`config.mk`:
```
export PLATFORM = asap7
export DESIGN_NAME = regfile_wr_arbiter_flat
export DESIGN_NICKNAME = d
export VERILOG_FILES = /design/src/rtl/regfile_pkg.sv /design/src/rtl/regfile_wr_arbiter_if.sv /design/src/rtl/rr_arb2.sv /design/src/rtl/regfile_wr_arbiter.sv /design/src/flat_wrapper.sv
export SDC_FILE = /design/constraint.sdc
export NUM_CORES = 1
export LEC_CHECK = 0
export BUFFER_PORTS_ARGS = -buffer_cell BUFx2_ASAP7_75t_R
export CAP_MARGIN = 10
export CORE_UTILIZATION = 45
export CORNER = BC
export DETAILED_ROUTE_END_ITERATION = 8
export GPL_TIMING_DRIVEN = 0
export PLACE_DENSITY = 0.83
export SKIP_CTS_REPAIR_TIMING = 1
export SLEW_MARGIN = 10
export SYNTH_ARGS = -nofsm -noshare
export SYNTH_HDL_FRONTEND = slang
export SYNTH_SLANG_ARGS = --single-unit
```
`constraint.sdc`:
```
# times in ps, capacitances in fF
create_clock -name clk -period 255 [get_ports clk]
set_clock_uncertainty 15 [all_clocks]
set_input_delay 51 -clock clk [delete_from_list [all_inputs] [get_ports clk]]
set_output_delay 51 -clock clk [all_outputs]
set_load 0.5 [all_outputs]
```
`src/rtl/regfile_pkg.sv`:
```
`default_nettype none
// ------------------------------------------------------------------
// regfile_pkg : shared widths and write-request type for the RF writeback path
// Rev 1.0
// ------------------------------------------------------------------
package regfile_pkg;

  localparam int ADDR_W   = 5;
  localparam int DATA_W   = 32;
  localparam int NUM_REGS = 32;
  localparam int ZERO_REG = 0;

  typedef struct packed {
    logic [ADDR_W-1:0] addr;
    logic [DATA_W-1:0] data;
  } wr_req_t;

endpackage
`default_nettype wire

```
`src/rtl/regfile_wr_arbiter_if.sv`:
```
`default_nettype none
// ------------------------------------------------------------------
// regfile_wr_arbiter_if : two writeback request channels plus the RF write port
// Rev 1.0
// ------------------------------------------------------------------
interface regfile_wr_arbiter_if #(
  parameter int ADDR_W = regfile_pkg::ADDR_W,
  parameter int DATA_W = regfile_pkg::DATA_W
) ();

  logic              req0_valid;
  logic [ADDR_W-1:0] req0_addr;
  logic [DATA_W-1:0] req0_data;
  logic              req0_ready;

  logic              req1_valid;
  logic [ADDR_W-1:0] req1_addr;
  logic [DATA_W-1:0] req1_data;
  logic              req1_ready;

  logic              rf_wr_en;
  logic [ADDR_W-1:0] rf_wr_addr;
  logic [DATA_W-1:0] rf_wr_data;

  modport slave (
    input  req0_valid, req0_addr, req0_data,
    output req0_ready,
    input  req1_valid, req1_addr, req1_data,
    output req1_ready,
    output rf_wr_en, rf_wr_addr, rf_wr_data
  );

  modport master (
    output req0_valid, req0_addr, req0_data,
    input  req0_ready,
    output req1_valid, req1_addr, req1_data,
    input  req1_ready,
    input  rf_wr_en, rf_wr_addr, rf_wr_data
  );

endinterface
`default_nettype wire

```
`src/rtl/rr_arb2.sv`:
```
`default_nettype none
// ------------------------------------------------------------------
// rr_arb2 : two-way round-robin arbiter with a single priority flop
// Rev 1.0
// ------------------------------------------------------------------
module rr_arb2 (
  input  logic       clk,
  input  logic       rst,
  input  logic [1:0] req,
  output logic [1:0] grant
);

  logic prio_q;

  always_comb begin
    grant = 2'b00;
    case (req)
      2'b01:   grant = 2'b01;
      2'b10:   grant = 2'b10;
      2'b11:   grant = prio_q ? 2'b10 : 2'b01;
      default: grant = 2'b00;
    endcase
  end

  // Priority moves to the requester that just lost; holds when idle.
  always_ff @(posedge clk) begin
    if (rst)           prio_q <= 1'b0;
    else if (grant[0]) prio_q <= 1'b1;
    else if (grant[1]) prio_q <= 1'b0;
  end

endmodule
`default_nettype wire

```
`src/rtl/regfile_wr_arbiter.sv`:
```
`default_nettype none
// ------------------------------------------------------------------
// regfile_wr_arbiter : buffers ALU/load writebacks and merges them onto one RF write port
// Rev 1.0
// ------------------------------------------------------------------
module regfile_wr_arbiter #(
  parameter int ADDR_W = regfile_pkg::ADDR_W,
  parameter int DATA_W = regfile_pkg::DATA_W
) (
  input  logic                clk,
  input  logic                rst,
  regfile_wr_arbiter_if.slave bus,
  input  logic [ADDR_W-1:0]   rd_addrA,
  input  logic [ADDR_W-1:0]   rd_addrB,
  output logic                pend_hitA,
  output logic                pend_hitB,
  output logic [15:0]         conflict_cnt
);
  import regfile_pkg::*;

  logic [1:0]        in_valid;
  logic [ADDR_W-1:0] in_addr [2];
  logic [DATA_W-1:0] in_data [2];
  logic [1:0]        ready;
  logic [1:0]        buf_valid;
  logic [ADDR_W-1:0] buf_addr [2];
  logic [DATA_W-1:0] buf_data [2];
  logic [1:0]        grant;
  logic [1:0]        arb_req;
  logic [15:0]       cnt_q;

  assign in_valid   = {bus.req1_valid, bus.req0_valid};
  assign in_addr[0] = bus.req0_addr;
  assign in_addr[1] = bus.req1_addr;
  assign in_data[0] = bus.req0_data;
  assign in_data[1] = bus.req1_data;

  assign bus.req0_ready = ready[0];
  assign bus.req1_ready = ready[1];

  for (genvar i = 0; i < 2; i++) begin : g_buf
    logic    valid_q;
    wr_req_t entry_q;
    logic    load;

    assign ready[i] = ~rst & (~valid_q | grant[i]);
    // Writes to the zero register are acknowledged but dropped here.
    assign load     = in_valid[i] & ready[i] & (in_addr[i] != ADDR_W'(ZERO_REG));

    always_ff @(posedge clk) begin
      if (rst) begin
        valid_q <= 1'b0;
      end else if (load) begin
        valid_q <= 1'b1;
        entry_q <= '{addr: in_addr[i], data: in_data[i]};
      end else if (grant[i]) begin
        valid_q <= 1'b0;
      end
    end

    assign buf_valid[i] = valid_q;
    assign buf_addr[i]  = entry_q.addr;
    assign buf_data[i]  = entry_q.data;
  end

  // Masking with rst keeps stale buffers from writing in the reset cycle.
  assign arb_req = buf_valid & {2{~rst}};

  rr_arb2 u_arb (
    .clk   (clk),
    .rst   (rst),
    .req   (arb_req),
    .grant (grant)
  );

  assign bus.rf_wr_en   = |grant;
  assign bus.rf_wr_addr = grant[0] ? buf_addr[0] : (grant[1] ? buf_addr[1] : '0);
  assign bus.rf_wr_data = grant[0] ? buf_data[0] : (grant[1] ? buf_data[1] : '0);

  assign pend_hitA = ~rst & (rd_addrA != '0) &
                     ((buf_valid[0] & (buf_addr[0] == rd_addrA)) |
                      (buf_valid[1] & (buf_addr[1] == rd_addrA)));
  assign pend_hitB = ~rst & (rd_addrB != '0) &
                     ((buf_valid[0] & (buf_addr[0] == rd_addrB)) |
                      (buf_valid[1] & (buf_addr[1] == rd_addrB)));

  always_ff @(posedge clk) begin
    if (rst)                                 cnt_q <= 16'd0;
    else if (&buf_valid && cnt_q != 16'hFFFF) cnt_q <= cnt_q + 16'd1;
  end

  assign conflict_cnt = cnt_q;

endmodule
`default_nettype wire

```
`src/flat_wrapper.sv`:
```
// flat-port wrapper written by rule: the top's interface ports become plain ports
module regfile_wr_arbiter_flat import regfile_pkg::*;
#(
  parameter int ADDR_W = regfile_pkg::ADDR_W,
  parameter int DATA_W = regfile_pkg::DATA_W
)
  (clk, rst, rd_addrA, rd_addrB, pend_hitA, pend_hitB, conflict_cnt, bus_req0_valid, bus_req0_addr, bus_req0_data, bus_req0_ready, bus_req1_valid, bus_req1_addr, bus_req1_data, bus_req1_ready, bus_rf_wr_en, bus_rf_wr_addr, bus_rf_wr_data);
  regfile_wr_arbiter_if #(.ADDR_W(ADDR_W), .DATA_W(DATA_W)) bus_i ();
  input  logic clk;
  input  logic rst;
  input  logic [ADDR_W-1:0] rd_addrA;
  input  logic [ADDR_W-1:0] rd_addrB;
  output logic pend_hitA;
  output logic pend_hitB;
  output logic [15:0] conflict_cnt;
  input wire logic [$bits(bus_i.req0_valid)-1:0] bus_req0_valid;
  input wire logic [$bits(bus_i.req0_addr)-1:0] bus_req0_addr;
  input wire logic [$bits(bus_i.req0_data)-1:0] bus_req0_data;
  output wire logic [$bits(bus_i.req0_ready)-1:0] bus_req0_ready;
  input wire logic [$bits(bus_i.req1_valid)-1:0] bus_req1_valid;
  input wire logic [$bits(bus_i.req1_addr)-1:0] bus_req1_addr;
  input wire logic [$bits(bus_i.req1_data)-1:0] bus_req1_data;
  output wire logic [$bits(bus_i.req1_ready)-1:0] bus_req1_ready;
  output wire logic [$bits(bus_i.rf_wr_en)-1:0] bus_rf_wr_en;
  output wire logic [$bits(bus_i.rf_wr_addr)-1:0] bus_rf_wr_addr;
  output wire logic [$bits(bus_i.rf_wr_data)-1:0] bus_rf_wr_data;
  assign bus_i.req0_valid = bus_req0_valid;
  assign bus_i.req0_addr = bus_req0_addr;
  assign bus_i.req0_data = bus_req0_data;
  assign bus_req0_ready = bus_i.req0_ready;
  assign bus_i.req1_valid = bus_req1_valid;
  assign bus_i.req1_addr = bus_req1_addr;
  assign bus_i.req1_data = bus_req1_data;
  assign bus_req1_ready = bus_i.req1_ready;
  assign bus_rf_wr_en = bus_i.rf_wr_en;
  assign bus_rf_wr_addr = bus_i.rf_wr_addr;
  assign bus_rf_wr_data = bus_i.rf_wr_data;
  regfile_wr_arbiter #(.ADDR_W(ADDR_W), .DATA_W(DATA_W)) u_core (.clk(clk), .rst(rst), .bus(bus_i), .rd_addrA(rd_addrA), .rd_addrB(rd_addrB), .pend_hitA(pend_hitA), .pend_hitB(pend_hitB), .conflict_cnt(conflict_cnt));
endmodule
```
# Yosys cells after proc, flatten, opt, wreduce, memory -nomap -nowiden
# Cells that the tools add are included.
# word_totals
register_bits	93
input_bits	88
ramBits	0
rom_bits	0
latch_bits	0
out_inout_bits	58
memories	0
# classes
n_addsub	1
eq_ne	8
muxes	11
n_div	0
shifts	0
mul	0
n_lt_le_gt_ge	0
bitwise_logic	22
n_reduce_logical	12
# op_table
cell	n
two-way mux 32 bit	2
equality test 5 bit	4
nonzero test 5 bit	4
adder 16 x 1 -> 16 bit (second input constant)	1
!= test 16 bit (second input constant)	1
bitwise AND 1 bit	14
two-way mux 5 bit	2
one-hot mux 2 bit (3 select lines)	1
AND reduction 2 bit	3
nonzero test 2 bit	3
two-way mux 1 bit	5
equality test 2 bit (second input constant)	2
OR 1 bit	4
NOT 1 bit	3
bitwise AND 2 bit	1
equality test 2 x 1 -> 1 bit (second input constant)	1
two-way mux 2 bit	1
OR reduction 2 bit	1
logical AND 1 bit	1

# Depth between registers and ports, before layout
# Gate-level depths: netlist of the first run.
# depth
word_depth	9
mapped_depth	8
mapped_depth_nobuf	5

# Cells and area by module
# A second synthesis of the first run with hierarchy kept.
# unflattened
cells_unflattened	482
hier_area_um2	64.210
# by_module_without_submodules
mod	instances	cells_per_inst	area_each_um2
regfile_wr_arbiter	1	475	63.336
rr_arb2	1	7	0.875

# Least setup slack after synthesis of the first run
# Ideal clock, no wire load.
# synth_path
path_kind	register -> register
from	register u_core.cnt_q[0], in the netlist u_core.conflict_cnt[0]
to	register u_core.cnt_q[14], in the netlist u_core.conflict_cnt[14]
t_required_ps	224.9
arrival_time_ps	206.9
synth_period_minus_slack_ps	237.1
n_path_buf	2
setup_time_ps	15.1
stages_incl_launch_ff	8
path_slack_ps	17.9
cell_sequence	DFFHQNx1 -> BUFx6f -> OR5x1 -> OR4x1 -> BUFx6f -> OR4x2 -> OR3x1 -> AOI21x1
# synth_between
elab_chain_cells	2
elab_cells_between_ends	3
# synth_rtl
item	line_no	rtl
start: declaration	regfile_wr_arbiter.sv:30	logic [15:0] cnt_q;
start signal: assignment	regfile_wr_arbiter.sv:89	else if (&buf_valid && cnt_q != 16'hFFFF) cnt_q <= cnt_q + 16'd1;
branches (longest 2 deep; another with adder 16 x 1 -> 16 bit)	n/a	
# Parallel ways; which one is timed is not known.
# A chain may end at the register's enable or synchronous reset.

# Worst setup path in the final report of the first run
# layout_path
from	register u_core.g_buf[0].valid_q
to	output port bus_rf_wr_data[16]
# layout_between
elab_chain_cells	5
elab_cells_between_ends	7
# layout_rtl
item	line_no	rtl
start: declaration	regfile_wr_arbiter.sv:42	logic valid_q;
start signal: assignment	regfile_wr_arbiter.sv:52	valid_q <= 1'b0;
start signal: assignment	regfile_wr_arbiter.sv:54	valid_q <= 1'b1;
start signal: assignment	regfile_wr_arbiter.sv:57	valid_q <= 1'b0;
bitwise AND 2 bit (*)	regfile_wr_arbiter.sv:67	assign arb_req = buf_valid & {2{~rst}};
equality test 2 bit / equality test 2 x 1 -> 1 bit (equally long branches)	rr_arb2.sv:17	case (req)
one-hot mux 2 bit (3 select lines) (*)	rr_arb2.sv:17	
two-way mux 32 bit	regfile_wr_arbiter.sv:78	assign bus.rf_wr_data = grant[0] ? buf_data[0] : (grant[1] ? buf_data[1] : '0);
two-way mux 32 bit (*)	regfile_wr_arbiter.sv:78	
end: declaration	flat_wrapper.sv:26	output wire logic [$bits(bus_i.rf_wr_data)-1:0] bus_rf_wr_data;
# Every way passes the cells marked *; elsewhere a longest branch is shown, timed or not.

==> results.py, run 1 <==
metrics = {
    "cts": {
        "cts.sinks": 93,
        "clockRootBuffer": "BUFx4",
        "htree_levels": 3,
        "clk_latency_ps": 49,
        "path_clk_slew_ps": 19,
        "cts_tree": "done",
        "numCtsBuffers": 9,
        "cts_buffer_depth": 2,
    },
    "route": {
        "dr.first_iter.drc_count": 74,
        "wl_um": 1490,
        "firstDrtPassIters": 4,
        "via_per_inst": 6.58,
        "drtAntennaViolNets": 0,
        "route.detailed.drc": 0,
        "dr_total_vias": 5054,
        "wl_per_cell_um": 1.94,
    },
    "grt": {
        "overflow": 0,
        "grt_pass1_vias": 4598,
        "grt_max_degree": 15,
        "grt_pass1_wl_um": 2090,
        "grtUsageTotal_pct": 9.07,
    },
    "pwr": {
        "peakVddDrop_mv": 8.11,
        "leakage_uw": 0.0525,
        "cellPowerDensity_nw_per_um2": 16800,
    },
    "setup_path": {
        "path_class": "flip-flop to output port",
        "r2r_slack_ps": 11,
        "critPathArrivalTime_ps": 217,
        "cp_max_fo": 10,
        "crit_slowest_cell": "DFFHQNx2",
        "startpoint": "u_core.g_buf[0].valid_q$_SDFFE_PP0P_",
        "r2r-start": "u_core.conflict_cnt[0]$_SDFFE_PP0P_",
        "end_kind": "output port",
        "cp.required_ps": 189,
        "path_cells": "INVx2, AND2x4, OR3x1, BUFx6f, BUFx12f, OAI22x1, BUFx3",
        "rr_worst_depth": 7,
        "reg2reg_to": "u_core.conflict_cnt[14]$_SDFFE_PP0P_",
        "max_stage_delay_ps": 50,
        "start_kind": "flip-flop",
        "crit_end": "bus_rf_wr_data[16]",
    },
    "synthesis": {
        "synth_nets": 518,
        "yosysUniqueCellTypes": 28,
        "avgSynthCellArea_um2": 0.141,
        "synth_ff_type": "DFFHQNx1",
        "synthAdderAreaFrac_pct": 0,
        "synth_comb_area_leader": "compound AO/OA/AOI/OAI gates",
        "yosysSeqAreaShare_pct": 44.9,
        "ys_async_sr_fraction_pct": 0,
        "syn_inst": 430,
        "synth_compound_area_share_pct": 24.7,
        "ys_ff_latch": 93,
        "synth_xor_area_share_pct": 5.60,
        "yosysWarnings": 1,
        "synth_simple_gate_area_share_pct": 19.6,
        "netlist_area_um2": 60.4,
    },
    "timing": {
        "fin_hold_ws_ps": 2.93,
        "grt_setup_unrepaired": "true",
        "worst_slack_ps": -28.0,
        "worstMarginPinSlew_ps": 47.1,
        "max_freq_mhz": 3530,
        "fin_tns_setup_ps": -969,
        "slew_violations": 0,
        "relSlewSlack_pct": 85.3,
        "setup_viol": 39,
        "min_period_over_period_pct": 111,
        "period_needed_ps": 283,
        "hold_violations": 0,
    },
    "final_layout": {
        "nets": 767,
        "layout_common_cells": "210 x BUFx2, 84 x DFFHQNx1, 79 x AO21x1",
        "drive_above_1_share_pct": 48.5,
        "layout_commonest_cell": "BUFx2",
        "fin_cells": 768,
        "utilization_pct": 64.3,
        "n_antenna_cell": 0,
        "area_delta_synth_final_pct": 39.4,
    },
    "run_status": {
        "violations": "setup timing",
        "status": "finished, violations left",
    },
    "place": {
        "gp_congestion": 0.567,
        "hpwl_um": 1060,
        "dp_cells": 658,
        "port_buffers": 144,
    },
    "die": {
        "die_h_um": 13.6,
        "core_region_area_um2": 131,
        "io_pins": 146,
        "die_x_um": 13.6,
        "rows": 42,
        "start_util_pct": 46.1,
        "dieArea_um2": 185,
    },
    "worst_hold_path": {
        "min_path_type": "input pin to flip-flop",
    },
    "job": {
        "maxCapViolCount": 0,
    },
}
==> cell families after synthesis <==
group	Yosys count
AOI/OAI and AO/OA	138
and+or+nand+nor	129
DFF	93
buffers and inverters	49
xor gates and xnor gates	21
==> power breakdown <==
group,internal [uW],switching (uW)
logic,198,120
clock network,190,187
registers,645,71.1
==> synth_stat cells, drive strengths merged (6+ instances only) <==
library cell  count  area [um^2]
OAI22            37         5.39
AND3             11        0.977
INV              20        0.875
DFFHQN           93         27.1
OAI21             9         1.05
OR3               7        0.612
NOR2             76         6.65
OR4              10         1.04
AO21             79         6.91
BUF              29         2.27
XNOR2            11         1.78
AND2              6        0.525
XOR2             10         1.60
==> final cells by class <==
cell class              count  area, um^2
repair buffers            238        18.3
clock buffers              15        1.92
well taps                  84        2.45
inverters                  20       0.889
clock inverters             1       0.102
flip-flops and latches     93        27.3
plain buffers              29        3.16
multi-input cells         288        30.2
fillers                   611        46.8
==> metal layers <==
metal | up-vias | wire (um) | global-route usage, %
M7 | - | 0 | 0
M6 | 0 | 0 | 0
M5 | 0 | 87 | 4.00
M4 | 98 | 169 | 5.56
M3 | 365 | 726 | 17.5
M2 | 2608 | 505 | 17.7
M1 | 1983 | - | -
==> flip-flops by register name (all words and copies together), names as in the netlist <==
| register | flops |
|---|---|
| u_core.buf_addr | 10 |
| u_core.conflict_cnt | 16 |
| u_core.u_arb.prio_q | 1 |
| u_core.buf_data | 64 |
| u_core.g_buf.valid_q | 2 |
==> worst max-delay path, delay by kind of cell, from the launching register on <==
| family | cells | cell delay [ps] |
|---|---|---|
| compound gates | 1 | 12 |
| flops | 1 | 50 |
| buf+inv | 4 | 62 |
| simple gates | 2 | 40 |
==> through the flow <==
stage	total power, uW	setup WS, ps	cell area [um^2]
after floorplan	920	17.9	60.4
after CTS	1360	-66.8	75.4
after global routing	1440	-33.5	84.2
after detailed placement	994	-10.9	73.4
after global placement	990	-10.9	73.4
final	1410	-28.0	84.2
==> worst min path at each step <==
stage | start | to | slack (ps) | cells past startpoint
after floorplan | u_core.conflict_cnt[14]$_SDFFE_PP0P_ | u_core.conflict_cnt[14]$_SDFFE_PP0P_ | 23 | 1
after global placement | u_core.conflict_cnt[14]$_SDFFE_PP0P_ | u_core.conflict_cnt[14]$_SDFFE_PP0P_ | 24 | 1
after detailed placement | u_core.conflict_cnt[14]$_SDFFE_PP0P_ | u_core.conflict_cnt[14]$_SDFFE_PP0P_ | 25 | 1
after CTS | bus_req1_data[24] | u_core.buf_data[24]$_DFFE_PP_ | -4 | 2
after global routing | bus_req0_addr[4] | u_core.buf_addr[9]$_DFFE_PP_ | 0.6 | 2
final | bus_req0_addr[4] | u_core.buf_addr[9]$_DFFE_PP_ | 3 | 2
(Power assumes the default switching activity.)
==> run 2, diff against run 1 <==
- PLACE_DENSITY: 0.83 -> 0.86
- clock period: 255 -> 257 ps (I/O delays scaled with it)
==> run 2 against run 1 <==
  * The run still ends with setup timing unresolved
  * Core utilization up 0.49 points
  * Clock power fell by 5.6%
  * Worst hold slack improved by 3.0 ps
  * Critical path type unchanged
  * Largest cell class unchanged
  * Highest routed layer unchanged
==> results.py, run 2 (synthesis gave the netlist of run 1 again) <==
metrics = {
    "place": {
        "placed_cell_area_um2": 73.4,
        "port_buffers": 144,
        "dp_cells": 658,
        "gp_congestion": 0.566,
        "dp_slack_ps": -11.6,
        "hpwl_um": 1080,
    },
    "route": {
        "dr_total_vias": 5015,
        "route.detailed.drc": 0,
        "wl_per_cell_um": 2.01,
        "drtAntennaViolNets": 0,
        "dr.first_iter.drc_count": 27,
        "firstDrtPassIters": 4,
        "via_per_inst": 6.51,
        "wl_um": 1550,
    },
    "timing": {
        "max_freq_mhz": 3480,
        "worstMarginPinSlew_ps": 47.2,
        "period_needed_ps": 288,
        "fin_tns_setup_ps": -1059,
        "worst_slack_ps": -30.6,
        "min_period_over_period_pct": 112,
        "hold_violations": 0,
        "setup_viol": 39,
        "slew_violations": 0,
        "relSlewSlack_pct": 85.3,
        "grt_setup_unrepaired": "true",
    },
    "final_layout": {
        "largest_reg_flops": 64,
        "area_delta_synth_final_pct": 40.5,
        "nets": 769,
        "layout_common_cells": "209 x BUFx2, 87 x DFFHQNx1, 79 x AO21x1",
        "layout_commonest_cell": "BUFx2",
        "n_antenna_cell": 0,
        "drive_above_1_share_pct": 48.3,
        "final_cell_area_um2": 84.9,
        "fin_cells": 770,
    },
    "pwr": {
        "cellPowerDensity_nw_per_um2": 16300,
        "peakVddDrop_mv": 6.67,
        "power.total_uw": 1380,
        "leakage_uw": 0.0536,
    },
    "run_status": {
        "status": "finished, violations left",
        "violations": "setup timing",
    },
    "cts": {
        "numCtsBuffers": 9,
        "cts.sinks": 93,
        "cts_tree": "done",
        "cts_buffer_depth": 2,
        "clockRootBuffer": "BUFx4",
        "clk_latency_ps": 49,
        "path_clk_slew_ps": 22,
        "htree_levels": 3,
    },
    "grt": {
        "grt_max_degree": 17,
        "overflow": 0,
        "grt_pass1_wl_um": 2150,
        "grt_pass1_vias": 4508,
        "grtUsageTotal_pct": 9.28,
    },
    "setup_path": {
        "path_class": "flip-flop to output port",
        "critPathArrivalTime_ps": 221,
        "cp_max_fo": 7,
        "end_kind": "output port",
        "cp.required_ps": 191,
        "start_kind": "flip-flop",
    },
    "die": {
        "core_region_area_um2": 131,
        "rows": 42,
        "start_util_pct": 46.1,
        "die_h_um": 13.6,
        "die_x_um": 13.6,
        "dieArea_um2": 185,
        "io_pins": 146,
    },
    "job": {
        "maxCapViolCount": 0,
    },
    "worst_hold_path": {
        "min_path_type": "input pin to flip-flop",
    },
}
-- run 2: cell types whose count changed in the layout (fill, tap and decap cells not counted), moves of 2 or more --
cell      delta
BUFx4f       -2
BUFx3        -2
DFFHQNx2     -3
INVx3        +4
DFFHQNx1     +3
BUFx12f      +3
-- run 2: worst max-delay path, cell delays in order (launching register included) --
cell	delay, ps
DFFHQNx2	51
INVx2	10
AND2x4	15
OR3x1	25
BUFx6f	20
BUFx12f	17
OAI22x1	12
BUFx3	16
-- run 2: through the flow --
step / util (%) / hold slack [ps]
after floorplan: - / 22.6
after global placement: 56.0 / 23.9
after detailed placement: 56.0 / 24.4
after CTS: 57.6 / -4.44
after global routing: 64.8 / 1.99
final: 64.8 / 5.97
-- run 2: layout make-up --
cell class                      count  area [um^2]
Timing Repair Buffer              240         18.5
Tap cell                           84         2.45
Sequential cell                    93         27.2
Inverter                           20        0.889
Fill cell                         549         46.2
Clock inverter                      6        0.714
Multi-Input combinational cell    288         30.2
Buffer                             29         3.54
Clock buffer                       10         1.36
-- run 2: report_power, final --
group / switching (uW) / internal, uW / total [uW]
logic: 119 / 197 / 317
clock network: 205 / 151 / 357
registers: 71.1 / 638 / 709
-- run 2: path summary, 6_finish.rpt --
check | end | slack, ps | startpoint | cells past startpoint
hold / removal | u_core.g_buf[0].valid_q$_SDFFE_PP0P_ | 6 | bus_req0_valid | 3
hold reg to reg | u_core.conflict_cnt[14]$_SDFFE_PP0P_ | 25 | u_core.conflict_cnt[14]$_SDFFE_PP0P_ | 1
setup reg to reg | u_core.conflict_cnt[14]$_SDFFE_PP0P_ | 12 | u_core.conflict_cnt[1]$_SDFFE_PP0P_ | 6
setup / recovery | bus_rf_wr_data[23] | -31 | u_core.g_buf[0].valid_q$_SDFFE_PP0P_ | 7
-- run 2: per-layer routing --
metal	vias to the layer above	wire [um]	GRT usage (%)
M3	357	771	17.5
M1	1986	-	-
M5	0	70	4.18
M2	2590	530	19.9
M4	82	176	4.17
M7	-	0	0
M6	0	0	0
==> run 3, diff against run 2 <==
- CORE_MARGIN: default -> 1.5
- PLACE_DENSITY: 0.86 -> 0.85
- SYNTH_HIERARCHICAL: default -> 1
- SYNTH_MINIMUM_KEEP_SIZE: default -> 0
==> run 3 against run 2 <==
  * Fmax decreased by 0.35%
  * Cell area increased by 4.1%
  * First-iteration DRC count increased to 4.7 times the previous value
  * Synthesized cell count increased by 12%
  * The flow still finishes with violations (setup timing)
  * Critical path type unchanged
  * Critical path depth increased by 2
  * Sequential power increased by 5.2%
==> results.py, run 3 <==
metrics = {
    "run_status": {
        "status": "finished, violations left",
        "violations": "setup timing",
    },
    "pwr": {
        "leakage_uw": 0.0580,
        "power.total_uw": 1460,
        "cell_internal_pwr_uw": 1050,
        "sequentialPowerShare_pct": 50.9,
        "cellPowerDensity_nw_per_um2": 16600,
        "p_clk_share_pct": 23.3,
        "pwr-share-comb_pct": 25.8,
        "peakVddDrop_mv": 7.04,
        "p_sw_share_pct": 28.6,
        "switchingPower_uw": 419,
    },
    "timing": {
        "hold_violations": 0,
        "slew_violations": 0,
        "max_freq_mhz": 3460,
        "relSlewSlack_pct": 86.0,
        "worst_slack_ps": -31.7,
        "min_period_over_period_pct": 112,
        "grt_setup_unrepaired": "true",
        "worstMarginPinSlew_ps": 44.7,
        "period_needed_ps": 289,
        "setup_viol": 41,
    },
    "synthesis": {
        "synth_xor_area_share_pct": 4.52,
        "ys_async_sr_fraction_pct": 0,
        "avgSynthCellArea_um2": 0.133,
        "synth_compound_area_share_pct": 21.6,
        "yosysMostFrequentCell": "DFFHQNx1",
        "synth_simple_gate_area_share_pct": 24.8,
        "synthAdderAreaFrac_pct": 0,
        "netlist_area_um2": 64.2,
        "yosysUniqueCellTypes": 28,
        "synth_comb_area_leader": "simple AND/OR/NAND/NOR gates",
        "synth_commonest_cells": "93 x DFFHQNx1, 84 x NOR2x1, 76 x AO21x1",
        "syn_inst": 482,
        "synth_ff_type": "DFFHQNx1",
        "yosys-top-cells-area": "DFFHQNx1 42%, NOR2x1 11%, AO21x1 10%, OAI21x1 7.1%, OR3x1 6.3%",
        "synth_nets": 570,
        "ys_ff_latch": 93,
        "yosysSeqAreaShare_pct": 42.2,
        "synth_top_area_share_pct": 42.2,
        "synth_top_area_cell": "DFFHQNx1",
        "yosysWarnings": 34,
    },
    "worst_hold_path": {
        "min_path_type": "input pin to flip-flop",
        "worstHoldStart": "rst",
        "min_to": "u_core/u_arb/prio_q$_SDFFE_PP0P_",
        "hold_depth": 3,
    },
    "die": {
        "die_h_um": 14.9,
        "dieArea_um2": 223,
        "rows": 43,
        "core_region_area_um2": 138,
        "io_pins": 146,
        "die_x_um": 14.9,
        "start_util_pct": 46.6,
    },
    "final_layout": {
        "nets": 821,
        "n_antenna_cell": 0,
        "layout_common_cells": "196 x BUFx2, 89 x DFFHQNx1, 82 x NOR2x1",
        "final_cell_area_um2": 88.4,
        "drive_above_1_share_pct": 46.3,
        "fin_cells": 824,
        "largest_reg_flops": 64,
        "area_delta_synth_final_pct": 37.6,
        "layout_commonest_cell": "BUFx2",
    },
    "cts": {
        "clk_latency_ps": 49,
        "cts.sinks": 93,
        "numCtsBuffers": 9,
        "cts_tree": "done",
        "cts_buffer_depth": 2,
        "clockRootBuffer": "BUFx4",
        "htree_levels": 3,
        "path_clk_slew_ps": 22,
    },
    "grt": {
        "overflow": 0,
        "grt_pass1_wl_um": 2410,
        "grt_max_degree": 16,
        "grt_pass1_vias": 4725,
        "grtUsageTotal_pct": 8.45,
    },
    "place": {
        "hpwl_um": 1250,
        "placed_cell_area_um2": 77.3,
        "dp_cells": 713,
        "port_buffers": 145,
        "gp_congestion": 0.565,
    },
    "route": {
        "wl_um": 1700,
        "dr_wl_m3_um": 803,
        "m2_length_um": 607,
        "wl_m4_um": 148,
        "firstDrtPassIters": 4,
        "drtAntennaViolNets": 0,
        "via_per_inst": 6.57,
        "dr.first_iter.drc_count": 127,
        "route.detailed.drc": 0,
        "dr_total_vias": 5410,
        "wl_per_cell_um": 2.06,
    },
    "setup_path": {
        "cp.required_ps": 191,
        "reg2reg_to": "u_core/buf_data[30]$_DFFE_PP_",
        "cp_max_fo": 6,
        "r2r-start": "u_core/g_buf[0].valid_q$_SDFFE_PP0P_",
        "start_kind": "flip-flop",
        "end_kind": "output port",
        "critPathArrivalTime_ps": 222,
        "rr_worst_depth": 10,
        "path_class": "flip-flop to output port",
        "r2r_slack_ps": 21,
    },
    "job": {
        "maxCapViolCount": 0,
    },
}
## run 3: cell count changes after synthesis, moves of 6 or more
cell / previous run / this run
BUFx3: 1 / 9
OAI21x1: 9 / 39
AO21x2: 0 / 6
OAI22x1: 37 / 0
NOR2x1: 76 / 84
OR3x1: 7 / 46
BUFx2: 26 / 17
## run 3: final cells by class
class	count	area [um^2]
clock inverter	3	0.321
inverter	22	1.17
buffer	32	4.37
sequential	93	27.2
multi-input combinational	335	32.8
timing repair inverter	1	0.0875
fill	647	49.6
clock buffer	13	1.46
tap	86	2.51
timing repair buffer	239	18.4
## run 3: how the worst max path moves through the flow
stage               slack, ps                            startpoint  cells past startpoint                 end
finish                    -32  u_core/g_buf[0].valid_q$_SDFFE_PP0P_                      9  bus_rf_wr_data[25]
global route              -41  u_core/g_buf[1].valid_q$_SDFFE_PP0P_                      8  bus_rf_wr_data[14]
CTS                       -82  u_core/g_buf[1].valid_q$_SDFFE_PP0P_                      9  bus_rf_wr_data[24]
detailed placement        -50                                   rst                     10  bus_rf_wr_data[24]
global placement          -48                                   rst                     10  bus_rf_wr_data[21]
floorplan                   2                                   rst                      8  bus_rf_wr_data[10]
## run 3: per-layer routing
layer	up-vias	part of all wire (%)	global-route usage [%]
M5	0	8.1	5.63
M1	2137	-	-
M6	0	0	0
M7	-	0	0
M4	117	8.7	2.59
M3	379	47	15.5
M2	2777	36	18.0
## run 3: logic make-up (layout without fill, tap and decap cells)
kind of cell / count (synthesis) / after routing
xor+xnor: 18 / 18
simple gates: 178 / 178
buf+inv: 54 / 310
flops: 93 / 93
compound gates: 139 / 139
## run 3: through the flow
stage | setup TNS (ps) | hold slack [ps] | worst slack (ps) | utilization (%)
2_1_floorplan | 0 | 22.0 | 2.24 | -
3_3_place_gp | -1631 | 22.6 | -47.6 | 56.0
3_5_place_dp | -1836 | 26.3 | -49.9 | 56.0
4_1_cts | -2856 | -9.33 | -81.5 | 57.3
5_1_grt | -1520 | 0.327 | -40.9 | 64.1
6_report | -1156 | 3.42 | -31.7 | 64.1
## run 3: critical path, stage by stage (launching register included)
cell and delay [ps]:
DFFHQNx1 41, BUFx6f 15, NOR2x2 9, NAND2x1 13
AND2x4 22, INVx6 9, BUFx3 18, OR3x1 23
OAI21x1 6, BUFx2 14
## run 3: power by group through the flow
| stage | Sequential (uW) | Combinational, uW | Clock (uW) |
|---|---|---|---|
| detailed placement | 767 | 310 | 0 |
| global route | 751 | 394 | 359 |
| global placement | 765 | 305 | 0 |
| floorplan | 758 | 239 | 0 |
| CTS | 747 | 311 | 345 |
| finish | 746 | 377 | 341 |
